==> src/rtl/add_accum_pkg.sv <==
// add_accum_pkg: shared types and defaults for the window accumulator.
//   state_e   : FSM state encoding (ACCUM collects beats, HOLD presents result)
//   *_W_DEF   : default widths for the incoming sum, accumulator and counter
//   sat_add   : generic saturating unsigned add, widths up to 32 bits
package add_accum_pkg;

    typedef enum logic {
        ACCUM = 1'b0,
        HOLD  = 1'b1
    } state_e;

    localparam int unsigned IN_W_DEF  = 9;
    localparam int unsigned ACC_W_DEF = 13;
    localparam int unsigned CNT_W_DEF = 8;
    localparam int unsigned WIN_DEF   = 10;

    // Returns {ovf, sum}: sum clamps to (2^w)-1 when a+b exceeds it.
    // Operands are carried at 33 bits so the carry out of a 32-bit add is kept.
    function automatic logic [32:0] sat_add(input logic [31:0] a,
                                            input logic [31:0] b,
                                            input int unsigned w);
        logic [32:0] s;
        logic [32:0] lim;
        s   = {1'b0, a} + {1'b0, b};
        lim = (33'd1 << w) - 33'd1;
        if (s > lim) begin
            return {1'b1, lim[31:0]};
        end
        return {1'b0, s[31:0]};
    endfunction

endpackage

==> src/rtl/add_accum_if.sv <==
// add_accum_if: stream-in / result-out handshake bundle for add_accum.
//   in_valid/in_ready/in_sum : sample stream from the operand adder
//   flush                    : close the current window early
//   out_valid/out_ready      : result handshake
//   out_total/out_count/out_ovf : held window result
// slave modport is the accumulator's view; master is the producer/consumer side.
interface add_accum_if #(
    parameter int unsigned IN_W  = add_accum_pkg::IN_W_DEF,
    parameter int unsigned ACC_W = add_accum_pkg::ACC_W_DEF,
    parameter int unsigned CNT_W = add_accum_pkg::CNT_W_DEF
);
    logic             in_valid;
    logic             in_ready;
    logic [IN_W-1:0]  in_sum;
    logic             flush;
    logic             out_valid;
    logic             out_ready;
    logic [ACC_W-1:0] out_total;
    logic [CNT_W-1:0] out_count;
    logic             out_ovf;

    modport slave (
        input  in_valid, in_sum, flush, out_ready,
        output in_ready, out_valid, out_total, out_count, out_ovf
    );

    modport master (
        output in_valid, in_sum, flush, out_ready,
        input  in_ready, out_valid, out_total, out_count, out_ovf
    );
endinterface

==> src/rtl/add_accum_sat.sv <==
// add_accum_sat: combinational saturating adder.
//   a_i   : accumulator operand (ACC_W bits)
//   b_i   : incoming sample (IN_W bits, zero-extended)
//   sum_o : a_i + b_i clamped to all-ones
//   ovf_o : high when the unclamped sum did not fit in ACC_W bits
// ACC_W must be in IN_W..32.
module add_accum_sat
    import add_accum_pkg::*;
#(
    parameter int unsigned IN_W  = IN_W_DEF,
    parameter int unsigned ACC_W = ACC_W_DEF
) (
    input  logic [ACC_W-1:0] a_i,
    input  logic [IN_W-1:0]  b_i,
    output logic [ACC_W-1:0] sum_o,
    output logic             ovf_o
);
    logic [32:0] res;

    assign res   = sat_add(32'(a_i), 32'(b_i), ACC_W);
    // Clamped value always fits in ACC_W bits; bit 32 carries the overflow flag.
    assign sum_o = ACC_W'(res);
    assign ovf_o = res[32];
endmodule

==> src/rtl/add_accum.sv <==
// add_accum: window accumulator for the 8-bit adder's 9-bit sum stream.
// Sums WIN accepted beats (or fewer, if flush closes the window early),
// then holds the saturated total, sample count and overflow flag until
// the consumer takes it.
//   clk     : rising-edge clock
//   clear_n : asynchronous active-low reset
//   bus     : add_accum_if.slave (sample stream in, window result out)
module add_accum
    import add_accum_pkg::*;
#(
    parameter int unsigned IN_W  = IN_W_DEF,
    parameter int unsigned WIN   = WIN_DEF,
    parameter int unsigned ACC_W = ACC_W_DEF,
    parameter int unsigned CNT_W = CNT_W_DEF
) (
    input  logic        clk,
    input  logic        clear_n,
    add_accum_if.slave  bus
);
    state_e           state_q, state_d;
    logic [ACC_W-1:0] acc_q, acc_d;
    logic [CNT_W-1:0] cnt_q, cnt_d;
    logic             ovf_q, ovf_d;
    logic             out_valid_q, out_valid_d;
    logic [ACC_W-1:0] out_total_q, out_total_d;
    logic [CNT_W-1:0] out_count_q, out_count_d;
    logic             out_ovf_q, out_ovf_d;

    logic             beat;
    logic [ACC_W-1:0] sum_sat;
    logic             sum_ovf;
    logic [ACC_W-1:0] acc_nx;
    logic [CNT_W-1:0] cnt_nx;
    logic             ovf_nx;
    logic             close;

    add_accum_sat #(
        .IN_W  (IN_W),
        .ACC_W (ACC_W)
    ) u_sat (
        .a_i   (acc_q),
        .b_i   (bus.in_sum),
        .sum_o (sum_sat),
        .ovf_o (sum_ovf)
    );

    // in_ready depends only on the state register.
    assign beat   = (state_q == ACCUM) && bus.in_valid;

    // Post-beat values: used both for the running window and for the result
    // load, so a beat that lands with flush is counted in the result.
    assign acc_nx = beat ? sum_sat : acc_q;
    assign cnt_nx = beat ? cnt_q + CNT_W'(1) : cnt_q;
    assign ovf_nx = ovf_q | (beat & sum_ovf);

    assign close  = (state_q == ACCUM) &&
                    ((beat && (cnt_nx == CNT_W'(WIN))) ||
                     (bus.flush && ((cnt_q != '0) || beat)));

    always_comb begin
        state_d     = state_q;
        acc_d       = acc_q;
        cnt_d       = cnt_q;
        ovf_d       = ovf_q;
        out_valid_d = out_valid_q;
        out_total_d = out_total_q;
        out_count_d = out_count_q;
        out_ovf_d   = out_ovf_q;
        case (state_q)
            ACCUM: begin
                acc_d = acc_nx;
                cnt_d = cnt_nx;
                ovf_d = ovf_nx;
                if (close) begin
                    out_valid_d = 1'b1;
                    out_total_d = acc_nx;
                    out_count_d = cnt_nx;
                    out_ovf_d   = ovf_nx;
                    state_d     = HOLD;
                end
            end
            HOLD: begin
                if (bus.out_ready) begin
                    out_valid_d = 1'b0;
                    acc_d       = '0;
                    cnt_d       = '0;
                    ovf_d       = 1'b0;
                    state_d     = ACCUM;
                end
            end
            default: state_d = ACCUM;
        endcase
    end

    always_ff @(posedge clk or negedge clear_n) begin
        if (!clear_n) begin
            state_q     <= ACCUM;
            acc_q       <= '0;
            cnt_q       <= '0;
            ovf_q       <= 1'b0;
            out_valid_q <= 1'b0;
            out_total_q <= '0;
            out_count_q <= '0;
            out_ovf_q   <= 1'b0;
        end else begin
            state_q     <= state_d;
            acc_q       <= acc_d;
            cnt_q       <= cnt_d;
            ovf_q       <= ovf_d;
            out_valid_q <= out_valid_d;
            out_total_q <= out_total_d;
            out_count_q <= out_count_d;
            out_ovf_q   <= out_ovf_d;
        end
    end

    assign bus.in_ready  = (state_q == ACCUM);
    assign bus.out_valid = out_valid_q;
    assign bus.out_total = out_total_q;
    assign bus.out_count = out_count_q;
    assign bus.out_ovf   = out_ovf_q;
endmodule

==> src/flat_wrapper.sv <==
// flat-port wrapper written by rule: the top's interface ports become plain ports
module add_accum_flat import add_accum_pkg::*;
#(
    parameter int unsigned IN_W  = IN_W_DEF,
    parameter int unsigned WIN   = WIN_DEF,
    parameter int unsigned ACC_W = ACC_W_DEF,
    parameter int unsigned CNT_W = CNT_W_DEF
)
  (clk, clear_n, bus_in_valid, bus_in_sum, bus_flush, bus_out_ready, bus_in_ready, bus_out_valid, bus_out_total, bus_out_count, bus_out_ovf);
  add_accum_if #(.IN_W(IN_W), .ACC_W(ACC_W), .CNT_W(CNT_W)) bus_i ();
  input  logic clk;
  input  logic clear_n;
  input wire logic [$bits(bus_i.in_valid)-1:0] bus_in_valid;
  input wire logic [$bits(bus_i.in_sum)-1:0] bus_in_sum;
  input wire logic [$bits(bus_i.flush)-1:0] bus_flush;
  input wire logic [$bits(bus_i.out_ready)-1:0] bus_out_ready;
  output wire logic [$bits(bus_i.in_ready)-1:0] bus_in_ready;
  output wire logic [$bits(bus_i.out_valid)-1:0] bus_out_valid;
  output wire logic [$bits(bus_i.out_total)-1:0] bus_out_total;
  output wire logic [$bits(bus_i.out_count)-1:0] bus_out_count;
  output wire logic [$bits(bus_i.out_ovf)-1:0] bus_out_ovf;
  assign bus_i.in_valid = bus_in_valid;
  assign bus_i.in_sum = bus_in_sum;
  assign bus_i.flush = bus_flush;
  assign bus_i.out_ready = bus_out_ready;
  assign bus_in_ready = bus_i.in_ready;
  assign bus_out_valid = bus_i.out_valid;
  assign bus_out_total = bus_i.out_total;
  assign bus_out_count = bus_i.out_count;
  assign bus_out_ovf = bus_i.out_ovf;
  add_accum #(.IN_W(IN_W), .WIN(WIN), .ACC_W(ACC_W), .CNT_W(CNT_W)) u_core (.clk(clk), .clear_n(clear_n), .bus(bus_i));
endmodule
==> config.mk <==
export PLATFORM = ihp-sg13g2
export DESIGN_NAME = add_accum_flat
export DESIGN_NICKNAME = d
export VERILOG_FILES = /design/src/rtl/add_accum_pkg.sv /design/src/rtl/add_accum_if.sv /design/src/rtl/add_accum_sat.sv /design/src/rtl/add_accum.sv /design/src/flat_wrapper.sv
export SDC_FILE = /design/constraint.sdc
export NUM_CORES = 1
export LEC_CHECK = 0
export BUFFER_PORTS_ARGS = -buffer_cell sg13g2_buf_2
export CORE_MARGIN = 20
export CORE_UTILIZATION = 30
export DETAILED_ROUTE_END_ITERATION = 10
export PLACE_DENSITY = 0.47
export SYNTH_ARGS = -nofsm -noshare
export SYNTH_HDL_FRONTEND = slang
export SYNTH_SLANG_ARGS = --single-unit
export TNS_END_PERCENT = 20
==> constraint.sdc <==
create_clock -name clk -period 2.23 [get_ports clk]
set_input_delay 0.1115 -clock clk [delete_from_list [all_inputs] [get_ports clk]]
set_output_delay 0.1115 -clock clk [all_outputs]
set_load 0.03 [all_outputs]
==> results_dict.tcl, run 1 <==
set metrics [dict create \
    status "finished clean" \
    syn_inst 355 \
    cts.sinks 46 \
    n_antenna_cell 0 \
    grt_max_degree 9 \
    pre_cts_slack_ns 0.346 \
    place.gp.congestion 0.503 \
    skew_ns 0.00682 \
    io_pins 38 \
    worstPathCellList "a21o_1, a221oi_1, or3_1, a221oi_1, or3_1, buf_1, nor4_1, nor4_2" \
    cp-end-kind "register" \
    portBuffers 37 \
    dp_hpwl_microns 8810 \
    yosysTopAreaCell "dfrbpq_1" \
    clkLatencyLatePin_ns 0.24 \
    area_growth_pct 8.25 \
    clk_path_buf_depth 2 \
    grt_pass1_wl_microns 18100 \
    track_usage 0.0518 \
    crit_type "register to register" \
    final_core_util 0.340 \
    cts_root_buf "buf_4" \
    finalSetupTns_ns 0 \
    yosysTopAreaCellShare 0.418 \
    postCtsHoldBufs 0 \
    setup_viol 0 \
    dieArea_sq_um 30300 \
    drc_errors 0 \
    ir_drop_mv 3.01 \
    fmax_ghz 0.524 \
    drv_cap 0 \
    period_minus_slack_ns 1.91 \
    ys_ff_latch 46 \
    clkSlewWorstSetupHoldPaths_ns 0.05 \
    drv_fanout 0 \
    yosysSeqAreaShare 0.418 \
    cts_resized 0 \
    vias 2710 \
    yosys-top-cells-count "nand2_1, dfrbpq_1, o21ai_1" \
    critPathMaxFanout 8 \
    p_leak_nw 722 \
    whs_path_depth 3 \
    cp-start-kind "register" \
    r2r_cells 8 \
    synth.area.top_cells "dfrbpq_1, o21ai_1, nand2_1" \
    core-area_sq_um 17100 \
    drt_pass1_iterations 4 \
    worstPathRequired_ns 2.35 \
    taps 0 \
    worst_hold_path_type "primary input to register" \
    first_global_vias 2797 \
    setup_slack_ns 0.321 \
    synth_area_per_cell_sq_um 15.2 \
    place_inst 407 \
    wirelength_microns 11200 \
    final_max_slew_viol_count 0 \
    hold_viol 0 \
    drt_iter0_drc 141 \
    layout-drive-gt1-share 0.134 \
    start_util 0.314 \
    postCtsSetupBuffers 0 \
    num_rows 34 \
    wire_per_inst_microns 26.7 \
    cp_slowest_cell "a221oi_1" \
    cts_max_level 3 \
    die_y_microns 174 \
    syn_nets 369 \
    tightest_slew_ns 0.331 \
    period_share 0.856 \
    powerDensity_nw_per_um2 523 \
    yosysUniqueCellTypes 34 \
    final_nets 432 \
    syn_area_sq_um 5390 \
    slew_headroom 0.868 \
    grt_antenna_before_repair 0 \
    drtAntennaViolNets 0 \
    yosysMostFrequentCell "nand2_1" \
    cts_tree "done" \
    grt-ovfl-total 0 \
    cp_slowest_stage_delay_ns 0.32 \
    synth_ff_type "dfrbpq_1" \
    vias_per_cell 6.48 \
    critPathArrivalTime_ns 2.03 \
    cts_buffers 9 \
    fin_cells 418 \
    rsz0062_at_grt "false" \
    yosysWarnings 1 \
    die_x_microns 174 \
]
per-layer routing:
layer / up-vias / wire length [microns] / track usage
Metal3: 37 / 5510 / 0.0888
Metal5: - / 0 / 0
Metal2: 1248 / 5530 / 0.122
Metal4: 0 / 149 / 0
Metal1: 1425 / - / -
stage by stage:
step	power (W)	cell area (sq um)	hold WS, ns
finish	0.00305	5830	0.101
floorplan	0.00243	5390	0.184
CTS	0.00308	5830	0.0848
global route	0.00326	5830	0.0867
global placement	0.00273	5690	0.270
detailed placement	0.00274	5690	0.276
area by class of cell:
cell class              instances  area (sq um)
multi-input cells             273          2750
fillers                      1161         11300
inverters                      12          65.3
clock buffers                   9           131
repair buffers                 76           619
flip-flops and latches         46          2250
clock inverters                 2          10.9
cell usage in the layout, fill, tap and decap left out, types with 3 or more instances in the layout:
master	Yosys	layout
and3_1	6	6
and4_1	6	6
or3_1	4	4
nor4_1	10	10
o21ai_1	40	40
nand2_1	49	49
nor3_2	3	3
a221oi_1	14	14
buf_4	3	9
nand2b_1	8	8
buf_1	7	39
nand3_1	15	15
buf_2	9	37
nand3b_1	4	4
xor2_1	6	6
and2_1	8	8
nor4_2	3	3
nor2_1	27	27
a21o_1	8	8
xnor2_1	11	11
nor3_1	19	19
inv_1	12	14
dfrbpq_1	46	46
a21oi_1	17	17
registers in the layout (all words and copies together) (netlist names):
signal and count:
u_core.ovf_q 1, u_core.bus.out_ovf 1, u_core.bus.out_valid 1, u_core.state_q 1
u_core.cnt_q 8, u_core.bus.out_count 8, u_core.acc_q 13, u_core.bus.out_total 13
power breakdown:
group          internal, W  switching, W  total [W]
sequential         0.00146      0.000135    0.00159
clock             0.000151      0.000190   0.000342
combinational     0.000412      0.000702    0.00111
total              0.00202       0.00103    0.00305
path summary, 6_finish.rpt:
check / start / endpoint / slack, ns
max reg2reg: u_core.acc_q[1]$_DFFE_PN0P_ / u_core.bus.out_total[3]$_DFFE_PN0P_ / 0.32
min: bus_in_valid / u_core.acc_q[4]$_DFFE_PN0P_ / 0.10
max in group asynchronous: clear_n / u_core.bus.out_total[9]$_DFFE_PN0P_ / 1.62
min in group asynchronous: clear_n / u_core.bus.out_total[0]$_DFFE_PN0P_ / 0.11
min reg2reg: u_core.bus.out_count[6]$_DFFE_PN0P_ / u_core.bus.out_count[6]$_DFFE_PN0P_ / 0.28
max: u_core.acc_q[1]$_DFFE_PN0P_ / u_core.bus.out_total[3]$_DFFE_PN0P_ / 0.32
logic make-up after synthesis:
| logic type | after synthesis | share of synthesized area |
|---|---|---|
| XOR/XNOR | 17 | 0.0458 |
| buffers and inverters | 36 | 0.0707 |
| flip-flops | 46 | 0.418 |
| AND/OR/NAND/NOR | 171 | 0.297 |
| AO/OA/AOI/OAI | 83 | 0.162 |
| multiplexers | 2 | 0.00673 |
critical path: cells and delay by family (launching register included):
kind	cells	cell delay (ns)
AO/OA/AOI/OAI	3	0.63
buffers and inverters	1	0.16
flip-flops	1	0.24
AND/OR/NAND/NOR	4	0.77
Note: power is estimated with default switching activity, not from simulation.
==> run 2: changes to the inputs <==
MAX_ROUTING_LAYER = Metal4   (was not set)
==> run 2 against run 1 <==
Compared with the run above:
- hold slack worse by 0.0023 ns
- first-iteration DRC count fell by 16%
- critical endpoint unchanged
- die area unchanged
- sequential cell count is the same
==> results_dict.tcl, run 2 (synthesis gave the netlist of run 1 again) <==
set metrics [dict create \
    status "finished clean" \
    setup_viol 0 \
    route.metal3.wl_microns 5490 \
    vias 2673 \
    first_global_vias 2816 \
    hold_viol 0 \
    powerDensity_nw_per_um2 523 \
    drt_pass1_iterations 4 \
    die_x_microns 174 \
    cp-start-kind "register" \
    ir_drop_mv 3.01 \
    start_util 0.314 \
    critPathMaxFanout 8 \
    drv_fanout 0 \
    clkSlewWorstSetupHoldPaths_ns 0.05 \
    period_minus_slack_ns 1.90 \
    io_pins 38 \
    cts_resized 0 \
    final_cell_mix "nand2_1, dfrbpq_1, o21ai_1, buf_1, buf_2" \
    cts.sinks 46 \
    period_share 0.853 \
    clk_path_buf_depth 2 \
    grt_pass1_wl_microns 18100 \
    drtAntennaViolNets 0 \
    final_nets 432 \
    cts_max_level 3 \
    final_core_util 0.340 \
    postCtsSetupBuffers 0 \
    worstPathRequired_ns 2.35 \
    track_usage 0.0717 \
    grt_max_degree 9 \
    dp_hpwl_microns 8810 \
    postCtsHoldBufs 0 \
    final_common_cell "nand2_1" \
    finalSetupTns_ns 0 \
    portBuffers 37 \
    fmax_ghz 0.526 \
    dieArea_sq_um 30300 \
    drt_iter0_drc 119 \
    fin_cells 418 \
    wl_metal2_microns 5610 \
    drc_errors 0 \
    wire_per_inst_microns 26.8 \
    area_growth_pct 8.25 \
    worst-path-buf-inv 1 \
    critPathArrivalTime_ns 2.02 \
    n_antenna_cell 0 \
    tightest_slew_ns 0.331 \
    worst_hold_path_type "primary input to asynchronous set/reset pin" \
    place.gp.congestion 0.607 \
    crit_family "simple AND/OR/NAND/NOR gates" \
    grt_antenna_before_repair 0 \
    cp_slowest_stage_delay_ns 0.32 \
    skew_ns 0.00612 \
    layout-drive-gt1-share 0.134 \
    routed-wl-metal4_microns 89 \
    core-area_sq_um 17100 \
    vias_per_cell 6.39 \
    final_max_slew_viol_count 0 \
    crit_type "register to register" \
    taps 0 \
    grt-ovfl-total 0 \
    num_rows 34 \
    cts_tree "done" \
    slew_headroom 0.868 \
    drv_cap 0 \
    wirelength_microns 11200 \
    cp_slowest_cell "a221oi_1" \
    worstPathCellList "a21o_1, a221oi_1, or3_1, a221oi_1, or3_1, buf_1, nor4_1, nor4_2" \
    cts_root_buf "buf_4" \
    p_leak_nw 722 \
    clkLatencyLatePin_ns 0.24 \
    cts_buffers 9 \
    cp-end-kind "register" \
    rsz0062_at_grt "false" \
    die_y_microns 174 \
    place_inst 407 \
]
-- run 2: cell counts in the layout (fill, tap and decap cells not counted) --
No cell type changed its count.
-- run 2: through the flow --
step	area, sq um	hold slack (ns)	setup slack (ns)	power [W]
6_report	5830	0.0990	0.328	0.00305
5_1_grt	5830	0.0900	0.125	0.00326
4_1_cts	5830	0.0848	0.339	0.00308
3_5_place_dp	5690	0.276	0.346	0.00274
2_1_floorplan	5390	0.184	0.690	0.00243
3_3_place_gp	5690	0.270	0.396	0.00273
-- run 2: where the power goes --
part	internal, W	switching (W)
clock	0.000151	0.000191
sequential	0.00146	0.000136
combinational	0.000412	0.000699
-- run 2: cell type report --
class                   count  area [sq um]
fillers                  1161         11300
multi-input cells         273          2750
flip-flops and latches     46          2250
repair buffers             76           619
clock buffers               9           131
inverters                  12          65.3
clock inverters             2          10.9
-- run 2: per-layer routing --
| layer | vias up | share of wire | track usage |
|---|---|---|---|
| Metal1 | 1427 | - | - |
| Metal2 | 1228 | 0.50 | 0.120 |
| Metal3 | 18 | 0.49 | 0.0893 |
| Metal4 | 0 | 0.0080 | 0 |
| Metal5 | - | 0 | - |
-- run 2: worst paths after layout --
path                                                startpoint                                  end  slack (ns)  cells after the start
hold reg to reg            u_core.bus.out_count[6]$_DFFE_PN0P_  u_core.bus.out_count[6]$_DFFE_PN0P_        0.28                      2
min in group clk                                     bus_flush             u_core.state_q$_DFF_PN0_        0.10                      3
setup / recovery                   u_core.acc_q[1]$_DFFE_PN0P_  u_core.bus.out_total[3]$_DFFE_PN0P_        0.33                      8
hold / removal                                         clear_n  u_core.bus.out_total[0]$_DFFE_PN0P_         0.1                      1
setup reg to reg                   u_core.acc_q[1]$_DFFE_PN0P_  u_core.bus.out_total[3]$_DFFE_PN0P_        0.33                      8
max in group asynchronous                              clear_n  u_core.bus.out_total[9]$_DFFE_PN0P_        1.62                      3
==> run 3: changes to the inputs <==
PLACE_DENSITY = 0.59   (was 0.47)
==> run 3 against run 2 <==
Compared with the run above:
- final cell count did not move
- die area did not move
- critical path depth rose by 1
- global-route usage fell by 0.32 points
- combinational power barely moved
- clock-buffer cell count did not move
- power rose by 0.81%
- sequential power barely moved
- clock skew rose by 0.0013 ns
- setup slack got worse by 0.11 ns
- routed wire length fell by 2.4%
- fmax fell by 5.2%
- critical path type unchanged
- largest cell class unchanged
- highest routed layer unchanged
==> results_dict.tcl, run 3 (synthesis gave the netlist of run 1 again) <==
set metrics [dict create \
    powerDensity_nw_per_um2 525 \
    grt_antenna_before_repair 0 \
    cts_max_level 3 \
    fin_area_sq_um 5860 \
    drt_pass1_iterations 4 \
    num_rows 34 \
    min_from "bus_flush" \
    cp-startpoint "u_core.acc_q[1]$_DFFE_PN0P_" \
    wirelength_microns 10900 \
    place_area_sq_um 5720 \
    worstPathCellList "a21o_1, a221oi_1, or3_1, a221oi_1, or3_1, buf_2, buf_1, nor3_2, nor4_2" \
    grt-ovfl-total 0 \
    cts_tree "done" \
    dieArea_sq_um 30300 \
    area_growth_pct 8.69 \
    worstPathRequired_ns 2.34 \
    rsz0062_at_grt "false" \
    status "finished clean" \
    cts_buffers 9 \
    cp-end-kind "register" \
    place.gp.congestion 0.614 \
    slew_headroom 0.830 \
    skew_ns 0.00746 \
    cp_slowest_stage_delay_ns 0.39 \
    hold_viol 0 \
    period_minus_slack_ns 2.01 \
    io_pins 38 \
    cp_slowest_cell "a221oi_1" \
    fmax_ghz 0.498 \
    r2r_cells 9 \
    vias_per_cell 6.56 \
    setup_viol 0 \
    tightest_slew_ns 0.427 \
    worst_hold_path_type "primary input to register" \
    vias 2742 \
    ir_drop_mv 4.24 \
    wl_metal2_microns 5450 \
    period_share 0.900 \
    hold_end "u_core.state_q$_DFF_PN0_" \
    finalSetupTns_ns 0 \
    critPathMaxFanout 8 \
    portBuffers 37 \
    n_antenna_cell 0 \
    critPathArrivalTime_ns 2.12 \
    final_nets 432 \
    layout-drive-gt1-share 0.146 \
    reg2reg_from "u_core.acc_q[1]$_DFFE_PN0P_" \
    drv_cap 0 \
    first_global_vias 2783 \
    drc_errors 0 \
    taps 0 \
    r2r_end "u_core.bus.out_total[2]$_DFFE_PN0P_" \
    clk_path_buf_depth 2 \
    crit_type "register to register" \
    route.metal3.wl_microns 5120 \
    r2r_slack_ns 0.22 \
    clkLatencyLatePin_ns 0.24 \
    final_common_cell "nand2_1" \
    track_usage 0.0685 \
    cts_resized 0 \
    drt_iter0_drc 137 \
    cts.sinks 46 \
    final_cell_mix "nand2_1, dfrbpq_1, buf_2, o21ai_1, buf_1" \
    clkSlewWorstSetupHoldPaths_ns 0.05 \
    postCtsSetupBuffers 0 \
    start_util 0.314 \
    grt_pass1_wl_microns 17200 \
    die_y_microns 174 \
    postCtsHoldBufs 0 \
    cts_root_buf "buf_4" \
    drtAntennaViolNets 0 \
    cp-start-kind "register" \
    whs_path_depth 3 \
    grt_max_degree 9 \
    final_max_slew_viol_count 0 \
    drv_fanout 0 \
    routed-wl-metal4_microns 341 \
    core-area_sq_um 17100 \
    final_core_util 0.342 \
    dp_hpwl_microns 8500 \
    die_x_microns 174 \
    p_leak_nw 723 \
    wire_per_inst_microns 26.1 \
]
[run 3: worst max path at each step]
stage / end
2_1_floorplan: u_core.acc_q[3]$_DFFE_PN0P_
3_3_place_gp: u_core.bus.out_total[2]$_DFFE_PN0P_
3_5_place_dp: u_core.bus.out_total[2]$_DFFE_PN0P_
4_1_cts: u_core.bus.out_total[2]$_DFFE_PN0P_
5_1_grt: u_core.bus.out_total[3]$_DFFE_PN0P_
6_report: u_core.bus.out_total[2]$_DFFE_PN0P_
[run 3: critical path, delay by kind of cell, from the launching register on]
family / cells / cell delay [ns]
flip-flops: 1 / 0.25
buffers and inverters: 2 / 0.27
AND/OR/NAND/NOR: 4 / 0.68
AO/OA/AOI/OAI: 3 / 0.69
[run 3: cell type report]
cell class	count	area, sq um
fill	1156	11300
multi-input combinational	273	2750
sequential	46	2250
timing repair buffer	76	642
clock buffer	9	131
inverter	12	65.3
clock inverter	2	10.9
[run 3: metal layers]
layer,up-vias,share of wire,GRT usage
Metal2,1261,0.50,0.116
Metal4,0,0.031,0
Metal3,57,0.47,0.0849
Metal1,1424,-,-
Metal5,-,0,-
[run 3: through the flow]
stage               total power, W  worst slack [ns]  hold slack, ns  cells
CTS                        0.00310             0.248          0.0845    418
floorplan                  0.00243             0.690           0.184    355
detailed placement         0.00275             0.259           0.274    407
global placement           0.00274             0.317           0.271    407
finish                     0.00307             0.223           0.101    418
global route               0.00327             0.102          0.0833    418
[run 3: where the power goes]
group	switching [W]	internal (W)	total (W)
Clock	0.000189	0.000151	0.000341
Combinational	0.000713	0.000432	0.00114
Sequential	0.000130	0.00146	0.00159
